## src/rtl/div_nonrest_pkg.sv

```systemverilog
`default_nettype none
// ============================================================================
// Module   : div_nonrest_pkg
// Brief    : Shared FPU divider types: FSM state encoding and latency constants.
// Revision : 1.0 - initial release
// ============================================================================
package div_nonrest_pkg;

    typedef enum logic [1:0] {
        ST_IDLE = 2'd0,
        ST_CALC = 2'd1,
        ST_CORR = 2'd2,
        ST_DONE = 2'd3
    } div_state_t;

    localparam int DIV_W   = 16;
    localparam int DIV_LAT = DIV_W + 2;

    function automatic int div_cnt_w(input int w);
        return $clog2(w + 1);
    endfunction

endpackage
`default_nettype wire

```

## src/rtl/add_subb.sv

```systemverilog
`default_nettype none
// ============================================================================
// Module   : add_subb
// Brief    : Two's-complement adder/subtractor; each operand may be negated.
// Revision : 1.0 - initial release
// ============================================================================
module add_subb #(
    parameter int WIDTH = 17
) (
    input  logic [WIDTH-1:0] a,
    input  logic [WIDTH-1:0] b,
    input  logic             subb_a,
    input  logic             subb_b,
    output logic [WIDTH-1:0] sum
);

    logic [WIDTH-1:0] w_a_op;
    logic [WIDTH-1:0] w_b_op;

    assign w_a_op = subb_a ? ~a : a;
    assign w_b_op = subb_b ? ~b : b;

    // Negation is invert-plus-one; the carry-out falls off the top.
    assign sum = w_a_op + w_b_op + WIDTH'(subb_a) + WIDTH'(subb_b);

endmodule
`default_nettype wire

```

## src/rtl/div_nonrest.sv

```systemverilog
`default_nettype none
// ============================================================================
// Module   : div_nonrest
// Brief    : Iterative unsigned non-restoring divider, one quotient bit/cycle.
// Revision : 1.0 - initial release
// ============================================================================
module div_nonrest
    import div_nonrest_pkg::*;
#(
    parameter int W = 16
) (
    input  logic         clk,
    input  logic         rst,
    input  logic         in_valid,
    output logic         in_ready,
    input  logic [W-1:0] dividend,
    input  logic [W-1:0] divisor,
    output logic         out_valid,
    input  logic         out_ready,
    output logic [W-1:0] quotient,
    output logic [W-1:0] remainder,
    output logic         div_by_zero
);

    localparam int CW = $clog2(W + 1);
    localparam logic [CW-1:0] c_last = CW'(W - 1);

    div_state_t     r_state;
    div_state_t     w_state_nxt;
    logic           r_rdy_en;
    logic [W:0]     r_r;
    logic [W-1:0]   r_q;
    logic [W-1:0]   r_d;
    logic [CW-1:0]  r_cnt;
    logic [W-1:0]   r_quotient;
    logic [W-1:0]   r_remainder;
    logic           r_dbz;

    logic           w_accept;
    logic [W:0]     w_r_shift;
    logic [W:0]     w_add_a;
    logic [W:0]     w_add_b;
    logic           w_subb_b;
    logic [W:0]     w_sum;

    assign w_r_shift = {r_r[W-1:0], r_q[W-1]};
    assign w_add_a   = (r_state == ST_CORR) ? r_r : w_r_shift;
    assign w_add_b   = {1'b0, r_d};
    // Sign of the partial remainder picks subtract (non-negative) or add-back.
    assign w_subb_b  = (r_state == ST_CALC) ? ~r_r[W] : 1'b0;

    add_subb #(
        .WIDTH (W + 1)
    ) u_add_subb (
        .a      (w_add_a),
        .b      (w_add_b),
        .subb_a (1'b0),
        .subb_b (w_subb_b),
        .sum    (w_sum)
    );

    always_ff @(posedge clk) begin
        if (rst) begin
            r_state  <= ST_IDLE;
            r_rdy_en <= 1'b0;
        end else begin
            r_state  <= w_state_nxt;
            r_rdy_en <= 1'b1;
        end
    end

    always_comb begin
        w_state_nxt = r_state;
        w_accept    = 1'b0;
        in_ready    = 1'b0;
        out_valid   = 1'b0;
        case (r_state)
            ST_IDLE: begin
                in_ready = r_rdy_en;
                if (r_rdy_en && in_valid) begin
                    w_accept    = 1'b1;
                    w_state_nxt = (divisor == '0) ? ST_DONE : ST_CALC;
                end
            end
            ST_CALC: begin
                if (r_cnt == c_last) begin
                    w_state_nxt = ST_CORR;
                end
            end
            ST_CORR: begin
                w_state_nxt = ST_DONE;
            end
            ST_DONE: begin
                out_valid = 1'b1;
                if (out_ready) begin
                    w_state_nxt = ST_IDLE;
                end
            end
            default: begin
                w_state_nxt = ST_IDLE;
            end
        endcase
    end

    always_ff @(posedge clk) begin
        if (rst) begin
            r_r         <= '0;
            r_q         <= '0;
            r_d         <= '0;
            r_cnt       <= '0;
            r_quotient  <= '0;
            r_remainder <= '0;
            r_dbz       <= 1'b0;
        end else begin
            case (r_state)
                ST_IDLE: begin
                    if (w_accept) begin
                        if (divisor == '0) begin
                            r_quotient  <= '1;
                            r_remainder <= dividend;
                            r_dbz       <= 1'b1;
                        end else begin
                            r_r   <= '0;
                            r_q   <= dividend;
                            r_d   <= divisor;
                            r_cnt <= '0;
                        end
                    end
                end
                ST_CALC: begin
                    r_r   <= w_sum;
                    r_q   <= {r_q[W-2:0], ~w_sum[W]};
                    r_cnt <= r_cnt + CW'(1);
                end
                ST_CORR: begin
                    r_quotient  <= r_q;
                    r_remainder <= r_r[W] ? w_sum[W-1:0] : r_r[W-1:0];
                    r_dbz       <= 1'b0;
                end
                default: begin
                end
            endcase
        end
    end

    assign quotient    = r_quotient;
    assign remainder   = r_remainder;
    assign div_by_zero = r_dbz;

endmodule
`default_nettype wire
```

## config.mk

```make
export PLATFORM = asap7
export DESIGN_NAME = div_nonrest
export DESIGN_NICKNAME = d
export VERILOG_FILES = /design/src/rtl/div_nonrest_pkg.sv /design/src/rtl/add_subb.sv /design/src/rtl/div_nonrest.sv
export SDC_FILE = /design/constraint.sdc
export NUM_CORES = 1
export LEC_CHECK = 0
export BUFFER_PORTS_ARGS = -buffer_cell BUFx2_ASAP7_75t_R
export CAP_MARGIN = 20
export CORE_MARGIN = 1
export CORE_UTILIZATION = 55
export CORNER = TC
export CTS_CLUSTER_SIZE = 28
export DETAILED_ROUTE_END_ITERATION = 7
export GPL_ROUTABILITY_DRIVEN = 0
export PLACE_DENSITY = 0.8
export SYNTH_ARGS = -nofsm -noshare
export SYNTH_HDL_FRONTEND = slang
export SYNTH_HIERARCHICAL = 1
export SYNTH_MINIMUM_KEEP_SIZE = 0
export SYNTH_SLANG_ARGS = --single-unit
export TNS_END_PERCENT = 1
```

## constraint.sdc

```tcl
# times in ps, capacitances in fF
create_clock -name clk -period 650 [get_ports clk]
set_input_delay 65 -clock clk [delete_from_list [all_inputs] [get_ports clk]]
set_output_delay 65 -clock clk [all_outputs]
set_load 2 [all_outputs]
```

==> out/results.ini, run 1 <==
[status]
run_status = finished, final reports clean

[power]
net-switching-power_mw = 0.255
cell_internal_pwr_mw = 0.401
power_frac_seq = 0.304
leakagePower_nw = 100
combPwrFrac = 0.525
power.share.clock = 0.171
power.switching_fraction = 0.389
vdd.ir_drop.worst_uv = 1630
power_density_nw_per_um2 = 5670
total_power_mw = 0.655

[sta]
fin_crit_ps = 596
finalMaxSlewViolations = 0
grt_setup_unrepaired = false
period_share = 0.917
final.setup_skew_ps = 5.24
setup_violations = 0
final.setup.tns_ps = 0
timing.final.hold_violations = 0
worst_pin_slew_ps = 257
timing.max_slew.rel_slack = 0.198
fmaxAchievable_mhz = 1680

[synth]
ys.warnings.count = 33
ys_top_cells_by_area = DFFHQNx1_ASAP7_75t_R 24%, OA211x2_ASAP7_75t_R 7.4%, XNOR2x2_ASAP7_75t_R 6.3%
mappedNetlistArea_um2 = 110
yosysTopAreaCell = DFFHQNx1_ASAP7_75t_R
synth_area_per_cell_um2 = 0.121
dominantRegCellSynth = DFFHQNx1_ASAP7_75t_R
synth-seq-cells = 90
yosysTopAreaCellShare = 0.238
netlist-cell-type-count = 50
post_synth_inst_count = 908
postSynth.asyncResetShare = 0
synth_seq_area_share = 0.238

[layout]
drive_above_1_share = 0.385
synthToLayoutAreaGrowth_pct = 4.85
n_antenna_cell = 0
design_area_um2 = 116
fin_nets = 973

[job]
maxCapViolations = 0

[worst_setup_path]
worst_ep_required_time_ps = 702
crit_slowest_cell = DFFHQNx1_ASAP7_75t_R
setup.worst_path.end_class = register
slowest_delay_ps = 95
critical_path.top_delay_family = compound AO/OA/AOI/OAI gates
path_common_cell = NAND2x1_ASAP7_75t_R
timing.critical_path.fanout_max = 17
critical_path.startpoint_type = register
arrival_ps = 648
timing.setup.critical_path_class = register to register
crit_chain = BUFx3 > AND3x1 > AOI21x1 > XOR2x2 > XNOR2x2 > FAx1 > MAJx2 > OA33x2 > AO32x1 > NAND2x1 > OA221x2 > XNOR2x1 > NAND2x1 > OA211x2 > OR3x1 > OAI21x1
critPathBufInv = 1

[clock_network]
cts_resized = 0
post_cts.repair.setup_buffers = 0
clock-root-buffer = BUFx4_ASAP7_75t_R
cts_made_buffers = 9
cts.htree.levels = 3
clkTransAtPathRegs_ps = 28
tritoncts_clock_tree = built
clock_sinks = 90
clock_insertion_delay_at_the_later_pin_of_the_skew_report_ps = 67
cts_hold_buf = 0
cts_buffer_depth = 2

[die]
core_area_um2 = 198
die_y_um = 16.2
initial_standard_cell_utilization_of_the_core = 0.557
fp.dieArea_um2 = 261
floorplan.rows = 52
horizontal_extent_of_the_die_um = 16.2
ioPinCount = 71

[global_route]
first_pass_grt_wire_length_mm = 3.40
largest_net_degree_at_the_start_of_global_routing = 59
grt_pass1_vias = 7120
grt_use_total = 0.0978
globalRouteOverflowTotal = 0

[place]
hpwl_mm = 1.56
numPortBuffers = 70
place_area_um2 = 113

[routing]
post_drt_via_cell_ratio = 7.62
wl_mm = 2.12
detail-route-antenna-nets = 0
detail_route.drc_violations = 0
wire_per_inst_um = 2.03
first_iter_violations = 239
via_count = 7966
drt_pre_antenna_iters = 4

[worst_hold_path]
worstHoldPathType = primary input to register

-- cell usage in the layout, fill, tap and decap left out, types with 3 or more instances in the layout --
| master | n |
|---|---|
| AND2x2_ASAP7_75t_R | 42 |
| AND3x1_ASAP7_75t_R | 35 |
| AO211x2_ASAP7_75t_R | 3 |
| AO21x1_ASAP7_75t_R | 45 |
| AO221x1_ASAP7_75t_R | 3 |
| AO22x1_ASAP7_75t_R | 5 |
| AO32x1_ASAP7_75t_R | 5 |
| AOI21x1_ASAP7_75t_R | 40 |
| AOI221x1_ASAP7_75t_R | 31 |
| AOI22x1_ASAP7_75t_R | 5 |
| BUFx2_ASAP7_75t_R | 70 |
| BUFx3_ASAP7_75t_R | 7 |
| BUFx4_ASAP7_75t_R | 9 |
| DFFHQNx1_ASAP7_75t_R | 90 |
| INVx1_ASAP7_75t_R | 108 |
| INVx2_ASAP7_75t_R | 3 |
| MAJx2_ASAP7_75t_R | 3 |
| NAND2x1_ASAP7_75t_R | 66 |
| NOR2x1_ASAP7_75t_R | 18 |
| OA211x2_ASAP7_75t_R | 70 |
| OA21x2_ASAP7_75t_R | 13 |
| OAI21x1_ASAP7_75t_R | 31 |
| OR2x2_ASAP7_75t_R | 41 |
| OR3x1_ASAP7_75t_R | 72 |
| OR4x1_ASAP7_75t_R | 7 |
| TIELOx1_ASAP7_75t_R | 5 |
| XNOR2x1_ASAP7_75t_R | 3 |
| XNOR2x2_ASAP7_75t_R | 43 |
| XOR2x2_ASAP7_75t_R | 36 |
-- power by group through the flow --
stage / combinational, mW / sequential [mW] / clock [mW]
6_report: 0.344 / 0.199 / 0.112
2_1_floorplan: 0.318 / 0.204 / 0
5_1_grt: 0.359 / 0.200 / 0.117
4_1_cts: 0.343 / 0.199 / 0.113
3_3_place_gp: 0.340 / 0.206 / 0
3_5_place_dp: 0.342 / 0.206 / 0
-- per-stage QoR --
| step | util | std cells | hold slack, ps | worst slack (ps) |
|---|---|---|---|---|
| floorplan | - | 912 | 55.6 | 43.0 |
| global placement | 0.573 | 1029 | 57.9 | 68.6 |
| detailed placement | 0.573 | 1029 | 57.9 | 65.1 |
| CTS | 0.584 | 1045 | 13.4 | 56.9 |
| global route | 0.584 | 1045 | 11.0 | 35.2 |
| finish | 0.584 | 1045 | 15.8 | 53.7 |
-- routing by layer --
metal	global-route usage	vias up	part of all wire	wire (um)
M1	-	3165	-	-
M3	0.205	396	0.51	1080
M2	0.225	4340	0.40	843
M7	0	-	0	0
M6	0	0	0	0
M4	0.0211	65	0.070	149
M5	0.0205	0	0.025	54
-- registers in the layout, summed over array words and instances, names as in the netlist --
name and cells:
r_q 16, r_r 17, r_d 16, div_by_zero 1
remainder 16, r_rdy_en 1, r_cnt 5, r_state 2
quotient 16
-- cell usage after synthesis (7+ instances only) --
cell type and n:
AOI21x1_ASAP7_75t_R 40, AOI221x1_ASAP7_75t_R 31, AND2x2_ASAP7_75t_R 42, OR3x1_ASAP7_75t_R 72, OA211x2_ASAP7_75t_R 70, OA21x2_ASAP7_75t_R 13, DFFHQNx1_ASAP7_75t_R 90, OAI21x1_ASAP7_75t_R 31
BUFx2_ASAP7_75t_R 41, NAND2x1_ASAP7_75t_R 66, AO21x1_ASAP7_75t_R 45, OR4x1_ASAP7_75t_R 7, OR2x2_ASAP7_75t_R 41, NOR2x1_ASAP7_75t_R 18, XNOR2x2_ASAP7_75t_R 43, BUFx3_ASAP7_75t_R 16
XOR2x2_ASAP7_75t_R 36, AND3x1_ASAP7_75t_R 35, INVx1_ASAP7_75t_R 108
-- final timing paths --
check / startpoint / end / slack (ps) / depth (start not counted)
worst min-delay path: out_ready / r_state[1]$_SDFFE_PP0P_ / 16 / 2
worst min register to register: quotient[12]$_SDFFE_PP0P_ / quotient[12]$_SDFFE_PP0P_ / 57 / 1
worst max register to register: r_state[0]$_SDFFE_PP0P_ / remainder[14]$_SDFFE_PP0P_ / 54 / 16
worst max-delay path: r_state[0]$_SDFFE_PP0P_ / remainder[14]$_SDFFE_PP0P_ / 54 / 16
-- cell families (layout without fill, tap and decap cells) --
family / after synthesis / in the layout / synth area share
DFF: 90 / 90 / 0.238
AOI/OAI and AO/OA: 262 / 262 / 0.299
adders and majority gates: 4 / 4 / 0.00542
xor gates and xnor gates: 82 / 82 / 0.120
other: 1 / 5 / 0.000397
and+or+nand+nor: 292 / 292 / 0.237
buffers and inverters: 177 / 206 / 0.0998
-- area by class of cell --
type	count	area [um^2]
flip-flops and latches	90	26.2
fillers	1038	82.3
clock inverters	5	0.714
tie cells	5	0.219
inverters	111	4.90
multi-input cells	640	73.0
repair buffers	79	6.07
well taps	104	3.03
clock buffers	11	1.47
Power figures use the tool's default switching activity.
==> run 2, diff against run 1 <==
Settings changed: CTS_BUF_LIST from default to BUFx8_ASAP7_75t_R.
==> run 2 against run 1 <==
Worst hold slack improved by 13 ps. Non-clock buffer count unchanged. Global-route usage about the same. Sequential share of layout area decreased by 0.071 points. Wire length about the same. Register-to-register slack about the same. Power increased by 1.8%. Via count decreased by 0.69%. Cell area increased by 0.32%. Utilization increased by 0.18 points. Clock skew decreased by 0.84 ps. Sequential cell count unchanged. Largest cell class unchanged.
==> out/results.ini, run 2 (synthesis results as in run 1) <==
[sta]
setup_violations = 0
fin_crit_ps = 595
worst_pin_slew_ps = 257
fmaxAchievable_mhz = 1680
final.setup_skew_ps = 4.40
final.setup.tns_ps = 0
period_share = 0.916
finalMaxSlewViolations = 0
timing.max_slew.rel_slack = 0.198
grt_setup_unrepaired = false
holdWs_ps = 29.0
timing.final.hold_violations = 0

[worst_setup_path]
critPathBufInv = 1
setup.worst_path.end_class = register
arrival_ps = 634
timing.critical_path.fanout_max = 17
worst-r2r-setup-slack_ps = 55
crit_chain = BUFx3 > AND3x1 > AOI21x1 > XOR2x2 > XNOR2x2 > FAx1 > MAJx2 > OA33x2 > AO32x1 > NAND2x1 > OA221x2 > XNOR2x1 > NAND2x1 > OA211x2 > OR3x1 > OAI21x1
critical_path.top_delay_family = compound AO/OA/AOI/OAI gates
slowest_delay_ps = 93
worst_ep_required_time_ps = 688
timing.setup.critical_path_class = register to register
critical_path.startpoint_type = register
path_common_cell = NAND2x1_ASAP7_75t_R
crit_slowest_cell = DFFHQNx1_ASAP7_75t_R

[clock_network]
cts.htree.levels = 3
clock-root-buffer = BUFx8_ASAP7_75t_R
clock_sinks = 90
cts_resized = 0
cts_made_buffers = 9
cts_buffer_depth = 2
clkTransAtPathRegs_ps = 19
cts_hold_buf = 0
post_cts.repair.setup_buffers = 0
tritoncts_clock_tree = built
clock_insertion_delay_at_the_later_pin_of_the_skew_report_ps = 56

[die]
core_area_um2 = 198
floorplan.rows = 52
fp.dieArea_um2 = 261
initial_standard_cell_utilization_of_the_core = 0.557
ioPinCount = 71
horizontal_extent_of_the_die_um = 16.2
die_y_um = 16.2

[power]
net-switching-power_mw = 0.256
power.switching_fraction = 0.383
power_density_nw_per_um2 = 5750
power.share.clock = 0.185
vdd.ir_drop.worst_uv = 1760
total_power_mw = 0.667
cell_internal_pwr_mw = 0.411
leakagePower_nw = 101
power_frac_seq = 0.300
combPwrFrac = 0.515

[layout]
number_of_flip_flops_in_the_largest_register = 17
most_common_cell_after_layout_fill_and_taps_aside = INVx1_ASAP7_75t_R
mostFrequentLayoutCells = 108 x INVx1_ASAP7_75t_R, 90 x DFFHQNx1_ASAP7_75t_R, 72 x OR3x1_ASAP7_75t_R
multi_input_comb_area_um2 = 73.0
regMostFlops = r_r
fin_nets = 973
design_area_um2 = 116
drive_above_1_share = 0.385
synthToLayoutAreaGrowth_pct = 5.18
area.sequential_um2 = 26.2
layout.cells.non_filler = 1045
filler_cell_count = 1043
n_antenna_cell = 0

[global_route]
globalRouteOverflowTotal = 0
first_pass_grt_wire_length_mm = 3.39
grt_use_total = 0.0975
grt_pass1_vias = 7129
largest_net_degree_at_the_start_of_global_routing = 59

[job]
maxCapViolations = 0

[routing]
first_iter_violations = 272
wl_mm = 2.12
detail_route.drc_violations = 0
drt_pre_antenna_iters = 4
wire_per_inst_um = 2.03
via_count = 7911
detail-route-antenna-nets = 0
post_drt_via_cell_ratio = 7.57

[status]
run_status = finished, final reports clean

[worst_hold_path]
worstHoldPathType = primary input to register

[place]
numPortBuffers = 70
hpwl_mm = 1.56
dpl.cell_count = 1029
place_area_um2 = 113

[run 2: cell types whose count changed in the layout (fill, tap and decap cells not counted), sizes merged]
cell and change:
BUF -1, INV +1
[run 2: power by group through the flow]
stage               registers, mW  logic (mW)  clock network (mW)
floorplan                   0.204       0.318                   0
global placement            0.206       0.340                   0
detailed placement          0.206       0.342                   0
CTS                         0.200       0.343               0.124
global route                0.201       0.359               0.129
finish                      0.200       0.343               0.123
[run 2: cell type report]
type	count	share of cell area
Inverter	111	0.0422
Tie cell	5	0.00189
Tap cell	104	0.0261
Clock inverter	6	0.00691
Clock buffer	10	0.0151
Timing Repair Buffer	79	0.0523
Multi-Input combinational cell	640	0.629
Sequential cell	90	0.226
[run 2: path summary, 6_finish.rpt]
path                             startpoint                    endpoint  cells past startpoint
setup / recovery    r_state[0]$_SDFFE_PP0P_  remainder[14]$_SDFFE_PP0P_                     16
hold / removal                    out_ready     r_state[1]$_SDFFE_PP0P_                      2
setup reg to reg    r_state[0]$_SDFFE_PP0P_  remainder[14]$_SDFFE_PP0P_                     16
hold reg to reg   quotient[12]$_SDFFE_PP0P_   quotient[12]$_SDFFE_PP0P_                      1
[run 2: worst reg2reg max path, stage delays in order (launching register included)]
cell	delay [ps]
DFFHQNx1_ASAP7_75t_R	93
BUFx3_ASAP7_75t_R	49
AND3x1_ASAP7_75t_R	34
AOI21x1_ASAP7_75t_R	14
XOR2x2_ASAP7_75t_R	43
XNOR2x2_ASAP7_75t_R	40
FAx1_ASAP7_75t_R	31
MAJx2_ASAP7_75t_R	32
OA33x2_ASAP7_75t_R	26
AO32x1_ASAP7_75t_R	38
NAND2x1_ASAP7_75t_R	23
OA221x2_ASAP7_75t_R	42
XNOR2x1_ASAP7_75t_R	19
NAND2x1_ASAP7_75t_R	11
OA211x2_ASAP7_75t_R	39
OR3x1_ASAP7_75t_R	31
OAI21x1_ASAP7_75t_R	13
[run 2: through the flow]
step	setup WS, ps	util
5_1_grt	35.6	0.586
2_1_floorplan	43.0	-
3_3_place_gp	68.6	0.573
4_1_cts	57.5	0.586
6_report	54.6	0.586
3_5_place_dp	65.1	0.573
[run 2: per-layer routing]
| layer | GRT usage | part of all wire | routed length (um) | vias up |
|---|---|---|---|---|
| M1 | - | - | - | 3165 |
| M2 | 0.226 | 0.40 | 846 | 4316 |
| M3 | 0.205 | 0.51 | 1080 | 366 |
| M4 | 0.0211 | 0.066 | 140 | 64 |
| M5 | 0.0195 | 0.023 | 49 | 0 |
| M6 | 0 | 0 | 0 | 0 |
| M7 | 0 | 0 | 0 | - |
